==> src/rtl/interrupt_dispatch_controller.sv <==
// rtl/interrupt_dispatch_controller.sv - interrupt request/ISR entry-exit sequencer
// Optional source-ID capture enabled by defining INTERRUPT_DISPATCH_SRC_ID_EN.
module interrupt_dispatch_controller #(
    parameter int          PIR_WIDTH   = 8,
    parameter logic [12:0] VECTOR_ADDR = 13'h0004
) (
    input  logic                 clk,
    input  logic                 rst,
    input  logic [7:0]           intcon_q,
    input  logic [PIR_WIDTH-1:0] pir_q,
    input  logic [PIR_WIDTH-1:0] pie_q,
    input  logic                 int_ack,
    input  logic                 retfie_exec,
    output logic                 int_req,
    output logic                 vector_load,
    output logic [12:0]          vector_addr,
    output logic                 gie_clr,
    output logic                 gie_set,
    output logic                 in_isr,
    output logic                 wake
`ifdef INTERRUPT_DISPATCH_SRC_ID_EN
    ,
    output logic [3:0]           src_id,
    output logic                 src_valid
`endif
);

    typedef enum logic [1:0] {
        IDLE  = 2'd0,
        REQ   = 2'd1,
        ENTRY = 2'd2,
        ISR   = 2'd3
    } state_t;

    state_t state_q, state_d;

    logic int_req_q, int_req_d;
    logic vector_load_q, vector_load_d;
    logic gie_clr_q, gie_clr_d;
    logic gie_set_q, gie_set_d;
    logic in_isr_q, in_isr_d;
    logic wake_q;

    logic                 intf_pend;
    logic                 t0if_pend;
    logic                 rbif_pend;
    logic [PIR_WIDTH-1:0] periph_flags;
    logic                 core_pend;
    logic                 periph_pend;
    logic                 any_pend;
    logic                 fire;

    assign intf_pend    = intcon_q[4] & intcon_q[1];
    assign t0if_pend    = intcon_q[5] & intcon_q[2];
    assign rbif_pend    = intcon_q[3] & intcon_q[0];
    assign periph_flags = pir_q & pie_q;
    assign core_pend    = intf_pend | t0if_pend | rbif_pend;
    assign periph_pend  = intcon_q[6] & (|periph_flags);
    assign any_pend     = core_pend | periph_pend;
    assign fire         = intcon_q[7] & any_pend;

    always_comb begin
        state_d = state_q;
        case (state_q)
            IDLE: begin
                if (fire) begin
                    state_d = REQ;
                end
            end
            REQ: begin
                // Acknowledge beats a same-cycle withdrawal: the core has already committed.
                if (int_ack) begin
                    state_d = ENTRY;
                end else if (!fire) begin
                    state_d = IDLE;
                end
            end
            ENTRY: begin
                state_d = ISR;
            end
            ISR: begin
                if (retfie_exec) begin
                    state_d = IDLE;
                end
            end
            default: begin
                state_d = IDLE;
            end
        endcase
    end

    always_comb begin
        int_req_d     = (state_d == REQ);
        vector_load_d = (state_d == ENTRY);
        gie_clr_d     = (state_d == ENTRY);
        in_isr_d      = (state_d == ENTRY) || (state_d == ISR);
        // A stray RETFIE colliding with entry must not fight the GIE clear.
        gie_set_d     = retfie_exec && (state_d != ENTRY);
    end

    always_ff @(posedge clk) begin
        if (rst) begin
            state_q       <= IDLE;
            int_req_q     <= 1'b0;
            vector_load_q <= 1'b0;
            gie_clr_q     <= 1'b0;
            gie_set_q     <= 1'b0;
            in_isr_q      <= 1'b0;
            wake_q        <= 1'b0;
        end else begin
            state_q       <= state_d;
            int_req_q     <= int_req_d;
            vector_load_q <= vector_load_d;
            gie_clr_q     <= gie_clr_d;
            gie_set_q     <= gie_set_d;
            in_isr_q      <= in_isr_d;
            wake_q        <= any_pend;
        end
    end

    assign int_req     = int_req_q;
    assign vector_load = vector_load_q;
    assign vector_addr = VECTOR_ADDR;
    assign gie_clr     = gie_clr_q;
    assign gie_set     = gie_set_q;
    assign in_isr      = in_isr_q;
    assign wake        = wake_q;

`ifdef INTERRUPT_DISPATCH_SRC_ID_EN
    logic [3:0] src_sel;
    logic [3:0] src_id_q;
    logic       src_valid_q;

    always_comb begin
        src_sel = 4'd0;
        if (intf_pend) begin
            src_sel = 4'd0;
        end else if (t0if_pend) begin
            src_sel = 4'd1;
        end else if (rbif_pend) begin
            src_sel = 4'd2;
        end else begin
            // Descending scan so the lowest set bit is the one that sticks.
            for (int i = PIR_WIDTH - 1; i >= 0; i--) begin
                if (periph_flags[i]) begin
                    src_sel = 4'(i + 3);
                end
            end
        end
    end

    always_ff @(posedge clk) begin
        if (rst) begin
            src_id_q    <= 4'd0;
            src_valid_q <= 1'b0;
        end else begin
            src_valid_q <= in_isr_d;
            if (state_q == REQ && state_d == ENTRY) begin
                src_id_q <= src_sel;
            end
        end
    end

    assign src_id    = src_id_q;
    assign src_valid = src_valid_q;
`endif

endmodule

==> config.mk <==
export PLATFORM = asap7
export DESIGN_NAME = interrupt_dispatch_controller
export DESIGN_NICKNAME = d
export VERILOG_FILES = /design/src/rtl/interrupt_dispatch_controller.sv
export SDC_FILE = /design/constraint.sdc
export NUM_CORES = 1
export LEC_CHECK = 0
export BUFFER_PORTS_ARGS = -buffer_cell BUFx2_ASAP7_75t_R
export CORE_MARGIN = 2
export CORE_UTILIZATION = 30
export CORNER = TC
export DETAILED_ROUTE_END_ITERATION = 10
export PLACE_DENSITY = 0.73
export SLEW_MARGIN = 15
export SYNTH_ARGS = -nofsm -noshare
export SYNTH_HDL_FRONTEND = slang
export SYNTH_SLANG_ARGS = --single-unit
export TNS_END_PERCENT = 30
==> constraint.sdc <==
# times in ps, capacitances in fF
create_clock -name clk -period 149 [get_ports clk]
set_input_delay 22.35 -clock clk [delete_from_list [all_inputs] [get_ports clk]]
set_output_delay 22.35 -clock clk [all_outputs]
set_load 0.5 [all_outputs]
# Yosys cells after proc, flatten, opt, wreduce, memory -nomap -nowiden
# Cells that the tools add are included.
# W data, S select, Z words.
[word_totals]
ff_bits = 7
input_bits = 28
out_inout_bits = 19
elab_cells = 31
[classes]
n_eq_ne = 7
mux = 5
n_bitwise = 9
n_reduce_logical = 4
[ops]
columns = ["op", "n"]
rows = [
  ["$and A8 B8 Y8", 1],
  ["$eq A2 B2 Y1 const B", 4],
  ["$mux W2", 4],
  ["$pmux W2 S4", 1],
  ["$reduce_or A8 Y1", 1],
  ["$and A1 B1 Y1", 5],
  ["$eq A2 B1 Y1 const B", 2],
  ["$or A1 B1 Y1", 3],
  ["$logic_not A2 Y1", 1],
  ["$ne A2 B2 Y1 const B", 1],
  ["$logic_and A1 B1 Y1", 1],
  ["$logic_or A1 B1 Y1", 1],
]

# Longest topological paths before layout
# Gate-level depths: netlist (run 1).
[depth]
word_depth = 10
ltp_mapped = 4

# Least setup slack after synthesis (run 1)
# No wires, ideal clock.
[synth_path]
kind = "reg2reg"
from = "register in_isr (netlist name)"
to = "register state_q[0]"
setup_ps = 6.3
t_arrival_ps = 140.9
t_required_ps = 142.7
path_slack_ps = 1.8
stages_incl_launch_ff = 4
path_buffers = 0
period_less_slack_ps = 147.2
path_cell_list = "DFFHQNx1 OA211x2 AND3x1 OR3x1"
[synth_lines]
columns = ["element", "line_no", "rtl"]
rows = [
  ["to (signal assigned)", "111", "state_q <= state_d;"],
  ["to (decl)", "35", "state_t state_q, state_d;"],
]

==> flow_summary.yaml, run 1 <==
flow_run:
  timing.max_cap.violations: 0
clocking:
  clock_latency_ps: 35
  cts_buffer_depth: 2
  clk_pin_slew_ps: 12
  cts_setup_buffers: 0
  cts-root-buf: "BUFx2"
  numCtsBuffers: 3
  htreeDepth: 1
  cts.sinks: 6
  hold_buffers: 0
  cts_tree: "built"
critical_path:
  start_kind: "flop"
  r2r-start: "in_isr$_SDFF_PP0_"
  ff2ff_setup_slack_ps: -1
  cp.arrival_ps: 180
  worstReg2RegEnd: "state_q[0]$_SDFF_PP0_"
  path_max_fanout: 3
  r2r_cells: 3
  required_ps: 179
  critPathKind: "flop to flop"
  crit_path_end_kind: "flop"
die:
  initial_core_util: 0.3169
  core_area_sq_um: 16.84
  fp-row-count: 15
  fp.dieH_um: 8.217
  io_pins: 47
  dieArea_sq_um: 67.52
  die_x_um: 8.217
timing:
  tns_ps: -1.206
  period_share: 1.008
  clock_skew_ps: 1.404
  fmax_mhz: 6658
  period_minus_slack_ps: 150.2
  rsz0062_at_grt: "true"
  worstMarginPinSlew_ps: 30.77
  max_slew_margin: 0.9038
  final-setup-viol-count: 1
  timing.final.ws_setup_ps: -1.206
  hold_viol_final: 0
  drv_slew: 0
synthesis:
  synth_area_leaders: "DFFHQNx1 (33%), BUFx2 (19%), AO22x1 (7.4%)"
  netlist_area_sq_um: 5.336
  ys_seq_area_frac: 0.3279
  synth-seq-cells: 6
  yosys.area.top_type_share: 0.3279
  syn_avg_cell_area_sq_um: 0.1089
  netlist_instances: 49
  ys_types: 17
  yosysTopAreaCell: "DFFHQNx1"
  yosys_warnings: 1
outcome:
  outcome: "complete, but fails checks"
  violations: "setup timing"
layout:
  area_delta_synth_final_pct: 60.66
  num-nets-final: 115
  diodes: 0
  drive_above_1_share: 0.5294
  fillers: 101
  final_cell_mix: "BUFx2 (35), TIELOx1 (12), INVx1 (8), DFFHQNx1 (6), BUFx3 (4)"
  final_common_cell: "BUFx2"
place:
  dp_hpwl_um: 167.6
  place_congestion: 0.5035
  io_buffers: 33
route:
  post-route-drc-count: 0
  drt-m2-wl_um: 56
  wl_m3_um: 49
  wl_per_cell_um: 1.487
  drtIter0Drc: 6
  wl_m4_um: 51
  viasPerCell: 4.174
  vias: 480
  route.final.wire_length_um: 171
  drtPass1Iterations: 2
  antenna_left: 0
power:
  p_per_area_nw_per_um2: 14950
  power_uw: 128.2
  vdd_drop_max_uv: 3588
  power_leakage_uw: 0.006275
worst_hold_path:
  holdCritStartpoint: "retfie_exec"
  hp-class: "primary input to flop"
  hold_depth: 2
  min_to: "gie_set$_SDFF_PP0_"
global_route:
  grt_use_total: 0.03221
  grt_overflow_total: 0
  grt_pass1_wl_um: 254
  grt_pass1_vias: 496
  grt_max_degree: 4
==> critical path: stages (launching register included) <==
cell and delay, ps:
DFFHQNx1 55, OA211x2 45, AND3x1 20, OR3x1 26
==> power by group <==
group          switching [uW]  total [uW]  internal (uW)  leakage, uW
combinational            13.3        36.9           23.6      0.00472
clock                    15.4        35.7           20.3     0.000205
sequential               1.82        55.6           53.7      0.00135
total                    30.5         128           97.6      0.00627
==> registers in the layout, indices dropped and copies added (netlist names) <==
signal / cells
gie_clr: 1
gie_set: 1
in_isr: 1
int_req: 1
state_q: 1
wake: 1
==> Yosys cell counts, drive strengths merged <==
master	n
OR4	1
AND3	3
AO22	5
AOI21	1
BUF	14
TIEHI	1
TIELO	1
AO21	1
AO222	1
NOR2	2
OA211	1
OR3	2
DFFHQN	6
INV	8
AND2	2
==> per-stage QoR <==
| stage | instance area (sq um) | setup WS, ps | hold WS [ps] | instances | util |
|---|---|---|---|---|---|
| CTS | 8.558 | -1.066 | 4.052 | 115 | 0.5082 |
| global placement | 8.340 | -7.055 | 43.48 | 112 | 0.4952 |
| floorplan | 5.817 | 1.805 | 17.06 | 60 | - |
| finish | 8.573 | -1.206 | 4.412 | 115 | 0.5091 |
| detailed placement | 8.340 | -7.831 | 43.07 | 112 | 0.4952 |
| global route | 8.573 | -4.830 | 4.091 | 115 | 0.5091 |
==> how the worst max path moves through the flow <==
stage	startpoint	to	slack (ps)	depth (start not counted)
3_5_place_dp	pir_q[1]	int_req$_SDFF_PP0_	-8	5
4_1_cts	in_isr$_SDFF_PP0_	state_q[0]$_SDFF_PP0_	-1	3
2_1_floorplan	in_isr$_SDFF_PP0_	state_q[0]$_SDFF_PP0_	2	3
6_report	in_isr$_SDFF_PP0_	state_q[0]$_SDFF_PP0_	-1	3
3_3_place_gp	pir_q[1]	int_req$_SDFF_PP0_	-7	5
5_1_grt	in_isr$_SDFF_PP0_	state_q[0]$_SDFF_PP0_	-5	3
==> layer usage <==
| metal | up-vias | GRT usage | part of all wire |
|---|---|---|---|
| M1 | 207 | - | - |
| M2 | 194 | 0.05087 | 0.33 |
| M3 | 60 | 0.04174 | 0.29 |
| M4 | 19 | 0.04474 | 0.30 |
| M5 | 0 | 0.02878 | 0.076 |
| M6 | 0 | 0 | 0 |
| M7 | - | 0 | 0 |
==> area by class of cell <==
| cell class | instances | area [sq um] | area share |
|---|---|---|---|
| sequential | 6 | 1.750 | 0.2041 |
| multi-input combinational | 19 | 2.129 | 0.2483 |
| inverter | 8 | 0.3499 | 0.04082 |
| clock buffer | 3 | 0.2187 | 0.02551 |
| timing repair buffer | 36 | 2.683 | 0.3129 |
| tie | 13 | 0.5686 | 0.06633 |
| tap | 30 | 0.8748 | 0.1020 |
==> cells by family (layout without fill, tap and decap cells) <==
family,Yosys count,in the layout,synth area share
DFF,6,6,0.3279
other,2,13,0.01639
AOI/OAI and AO/OA,9,9,0.2213
and+or+nand+nor,10,10,0.1776
buffers and inverters,22,47,0.2568
==> what timing repair did <==
action	CTS	global route
endpoints found under the setup margin	2	2
pin swaps	4	0
gates resized for setup	0	1
hold endpoints to repair	0	0
Note: power is estimated with default switching activity, not from simulation.
==> inputs of run 2 (changes only) <==
--- a/config.mk
+++ b/config.mk
@@ -6,11 +6,14 @@
 export NUM_CORES = 1
 export LEC_CHECK = 0
 export BUFFER_PORTS_ARGS = -buffer_cell BUFx2_ASAP7_75t_R
+export CELL_PAD_IN_SITES_DETAIL_PLACEMENT = 1
+export CELL_PAD_IN_SITES_GLOBAL_PLACEMENT = 2
 export CORE_MARGIN = 2
-export CORE_UTILIZATION = 30
+export CORE_UTILIZATION = 15
 export CORNER = TC
 export DETAILED_ROUTE_END_ITERATION = 10
-export PLACE_DENSITY = 0.73
+export PLACE_DENSITY = 0.72
+export SKIP_CTS_REPAIR_TIMING = 1
 export SLEW_MARGIN = 15
 export SYNTH_ARGS = -nofsm -noshare
 export SYNTH_HDL_FRONTEND = slang
==> flow_summary.yaml, run 2 (synthesized netlist as in run 1, its figures left out) <==
critical_path:
  cp_slowest_cell: "DFFHQNx1"
  ff2ff_setup_slack_ps: -4
  cp.arrival_ps: 185
  cp.buffers_inverters: 0
  cpPeakStageDelay_ps: 56
  path_max_fanout: 3
  crit_path_end_kind: "flop"
  critPathKind: "flop to flop"
  cp_top_family: "flip-flops"
  required_ps: 181
  start_kind: "flop"
  path_cells: "OA211x2 > AND3x1 > OR3x1"
timing:
  worstMarginPinSlew_ps: 29.88
  clock_skew_ps: 2.063
  drv_slew: 0
  hold_viol_final: 0
  tns_ps: -5.426
  period_minus_slack_ps: 152.9
  rsz0062_at_grt: "true"
  fmax_mhz: 6538
  max_slew_margin: 0.9066
  period_share: 1.026
  timing.final.ws_setup_ps: -3.942
  hold_slack_ps: 5.586
  final-setup-viol-count: 2
worst_hold_path:
  hp-class: "primary input to flop"
place:
  dpl.cell_count: 124
  io_buffers: 33
  place_congestion: 0.5060
  dp_hpwl_um: 193.2
global_route:
  grt_max_degree: 4
  grt_pass1_wl_um: 291
  grt_overflow_total: 0
  grt_use_total: 0.02495
  grt_pass1_vias: 561
layout:
  num-nets-final: 115
  final_common_cell: "BUFx2"
  fillers: 205
  finalNonFillerCells: 127
  area_delta_synth_final_pct: 67.22
  drive_above_1_share: 0.5294
  final_cell_mix: "BUFx2 (35), TIELOx1 (12), INVx1 (8), DFFHQNx1 (6), BUFx3 (4)"
  diodes: 0
power:
  power_uw: 129.2
  power_leakage_uw: 0.006275
  p_per_area_nw_per_um2: 14480
  vdd_drop_max_uv: 5376
die:
  io_pins: 47
  fp-row-count: 21
  die_x_um: 9.964
  dieArea_sq_um: 99.28
  initial_core_util: 0.1599
  fp.dieH_um: 9.964
  core_area_sq_um: 33.37
route:
  drtIter0Drc: 2
  route.final.wire_length_um: 197
  post-route-drc-count: 0
  drtPass1Iterations: 4
  wl_per_cell_um: 1.551
  antenna_left: 0
  viasPerCell: 3.717
  vias: 472
clocking:
  clock_latency_ps: 36
  cts-root-buf: "BUFx2"
  cts_tree: "built"
  cts_buffer_depth: 2
  numCtsBuffers: 3
  cts.sinks: 6
  htreeDepth: 1
  clk_pin_slew_ps: 13
outcome:
  outcome: "complete, but fails checks"
  violations: "setup timing"
flow_run:
  timing.max_cap.violations: 0
## run 2: cell counts in the layout (fill, tap and decap cells not counted)
Identical to the previous run, type by type.
## run 2: final timing paths
check	startpoint	cells past startpoint	end
hold reg to reg	in_isr$_SDFF_PP0_	2	in_isr$_SDFF_PP0_
setup reg to reg	in_isr$_SDFF_PP0_	3	state_q[0]$_SDFF_PP0_
setup / recovery	in_isr$_SDFF_PP0_	3	state_q[0]$_SDFF_PP0_
hold / removal	retfie_exec	2	gie_set$_SDFF_PP0_
## run 2: area by class of cell
cell class	instances	area [sq um]	share of cell area
multi-input cells	19	2.129	0.2386
flip-flops and latches	6	1.750	0.1961
well taps	42	1.225	0.1373
tie cells	13	0.5686	0.06373
repair buffers	36	2.683	0.3007
clock buffers	3	0.2187	0.02451
inverters	8	0.3499	0.03922
## run 2: report_power, final
group          leakage (uW)  internal [uW]  switching [uW]  total [uW]
Combinational       0.00472           23.6            13.6        37.2
Clock              0.000205           20.4            16.0        36.4
Sequential          0.00135           53.7            1.89        55.6
Total               0.00627           97.7            31.5         129
## run 2: routing by layer
layer | vias to the layer above | global-route usage | share of wire | wire length [um]
M3 | 59 | 0.04047 | 0.36 | 70
M7 | - | 0 | 0 | 0
M1 | 207 | - | - | -
M6 | 0 | 0 | 0 | 0
M2 | 186 | 0.02976 | 0.27 | 53
M5 | 0 | 0.008282 | 0.066 | 13
M4 | 20 | 0.04886 | 0.29 | 58
## run 2: per-stage QoR
step	worst slack, ps	area, sq um	utilization
6_report	-3.942	8.923	0.2674
5_1_grt	-9.463	8.923	0.2674
4_1_cts	-7.487	8.908	0.2669
3_5_place_dp	-8.891	8.690	0.2604
3_3_place_gp	-7.993	8.690	0.2604
2_1_floorplan	1.805	5.817	-
## run 2: worst register-to-register path, stage by stage (launching register included)
cell,delay (ps)
DFFHQNx1,56
OA211x2,46
AND3x1,19
OR3x1,28
==> inputs of run 3 (changes only) <==
--- a/config.mk
+++ b/config.mk
@@ -9,10 +9,11 @@
 export CELL_PAD_IN_SITES_DETAIL_PLACEMENT = 1
 export CELL_PAD_IN_SITES_GLOBAL_PLACEMENT = 2
 export CORE_MARGIN = 2
-export CORE_UTILIZATION = 15
+export CORE_UTILIZATION = 17
 export CORNER = TC
 export DETAILED_ROUTE_END_ITERATION = 10
-export PLACE_DENSITY = 0.72
+export GPL_TIMING_DRIVEN = 0
+export PLACE_DENSITY = 0.77
 export SKIP_CTS_REPAIR_TIMING = 1
 export SLEW_MARGIN = 15
 export SYNTH_ARGS = -nofsm -noshare
==> constraint.sdc (replaced) <==
# times in ps, capacitances in fF
create_clock -name clk -period 190 [get_ports clk]
set_input_delay 28.5 -clock clk [delete_from_list [all_inputs] [get_ports clk]]
set_output_delay 28.5 -clock clk [all_outputs]
set_load 0.5 [all_outputs]
==> flow_summary.yaml, run 3 (synthesized netlist as in run 1, its figures left out) <==
outcome:
  outcome: "finished clean"
layout:
  area_delta_synth_final_pct: 80.06
  drive_above_1_share: 0.5833
  final_common_cell: "BUFx2"
  final_cell_mix: "BUFx2 (50), TIELOx1 (12), INVx1 (8), DFFHQNx1 (6)"
  final_cell_area_sq_um: 9.608
  fillers: 202
  num-nets-final: 126
  finalNonFillerCells: 136
  diodes: 0
power:
  vdd_drop_max_uv: 3411
  power_leakage_uw: 0.007770
  p_per_area_nw_per_um2: 10870
clocking:
  cts_buffer_depth: 2
  htreeDepth: 1
  clock_latency_ps: 36
  cts_tree: "built"
  numCtsBuffers: 3
  clk_pin_slew_ps: 13
  cts.sinks: 6
  cts-root-buf: "BUFx2"
place:
  dpl_cell_area_sq_um: 9.390
  dp_slack_ps: 25.89
  dpl.cell_count: 133
  dp_hpwl_um: 189.1
  io_buffers: 33
  place_congestion: 0.5067
worst_hold_path:
  min_to: "in_isr$_SDFF_PP0_"
  holdCritStartpoint: "rst"
  hold_depth: 2
  hp-class: "primary input to flop"
global_route:
  grt_pass1_wl_um: 287
  grt_overflow_total: 0
  grt_pass1_vias: 579
  grt_max_degree: 5
  grt_use_total: 0.02709
critical_path:
  worstReg2RegEnd: "state_q[0]$_SDFF_PP0_"
  required_ps: 162
  critPathKind: "flop to primary output"
  start_kind: "flop"
  r2r-start: "in_isr$_SDFF_PP0_"
  crit_path_end_kind: "primary output"
  path_max_fanout: 2
  cp.arrival_ps: 133
  ff2ff_setup_slack_ps: 36
  r2r_cells: 3
route:
  wl_per_cell_um: 1.434
  viasPerCell: 3.941
  wl_m4_um: 52
  post-route-drc-count: 0
  route.final.wire_length_um: 195
  wl_m3_um: 71
  antenna_left: 0
  vias: 536
  drtIter0Drc: 5
  drtPass1Iterations: 3
  drt-m2-wl_um: 45
timing:
  rsz0062_at_grt: "false"
  timing.final.ws_setup_ps: 28.32
  tns_ps: 0
  worstMarginPinSlew_ps: 29.87
  drv_slew: 0
  period_share: 0.8510
  final-setup-viol-count: 0
  clock_skew_ps: 2.147
  hold_viol_final: 0
  max_slew_margin: 0.9067
  period_minus_slack_ps: 161.7
  fmax_mhz: 6185
die:
  fp.dieH_um: 9.602
  fp-row-count: 20
  core_area_sq_um: 29.74
  initial_core_util: 0.1794
  io_pins: 47
  die_x_um: 9.602
  dieArea_sq_um: 92.20
flow_run:
  timing.max_cap.violations: 0
## run 3: cell count changes in the layout (fill, tap and decap cells not counted), sizes merged
cell	before	now
BUF	39	50
## run 3: worst max-delay path by stage
stage,start,to,slack [ps],cells after the start
detailed placement,pir_q[2],int_req$_SDFF_PP0_,26,5
floorplan,in_isr$_SDFF_PP0_,state_q[0]$_SDFF_PP0_,43,3
finish,gie_clr$_SDFF_PP0_,vector_load,28,3
global placement,pir_q[2],int_req$_SDFF_PP0_,26,5
CTS,gie_clr$_SDFF_PP0_,vector_load,27,3
global route,gie_clr$_SDFF_PP0_,vector_load,23,3
## run 3: area by class of cell
| class | instances | area (sq um) | area share |
|---|---|---|---|
| tap | 40 | 1.166 | 0.1214 |
| multi-input combinational | 19 | 2.129 | 0.2215 |
| timing repair buffer | 33 | 2.406 | 0.2504 |
| buffer | 14 | 1.021 | 0.1062 |
| sequential | 6 | 1.750 | 0.1821 |
| tie | 13 | 0.5686 | 0.05918 |
| inverter | 8 | 0.3499 | 0.03642 |
| clock buffer | 3 | 0.2187 | 0.02276 |
## run 3: metal layers
layer	share of wire	up-vias	global-route usage
M7	0	-	0
M4	0.27	26	0.04590
M1	-	229	-
M2	0.23	216	0.02814
M3	0.36	65	0.04448
M6	0	0	0
M5	0.13	0	0.02052
## run 3: worst max-delay path, stage by stage (launching register included)
cell and delay, ps:
DFFHQNx1 49, INVx1 11, BUFx2 19, BUFx2 18
## run 3: through the flow
stage / util / hold slack, ps / total power [uW]
after detailed placement: 0.3157 / 48.70 / 76.09
after CTS: 0.3230 / 7.791 / 105.1
after floorplan: - / 23.21 / 62.17
after global placement: 0.3157 / 48.19 / 75.81
after global routing: 0.3230 / 7.655 / 108.8
final: 0.3230 / 7.925 / 104.4
## run 3: where the power goes
| group | switching, uW | internal, uW |
|---|---|---|
| clock | 13.1 | 16.0 |
| combinational | 11.3 | 20.4 |
| sequential | 1.49 | 42.1 |
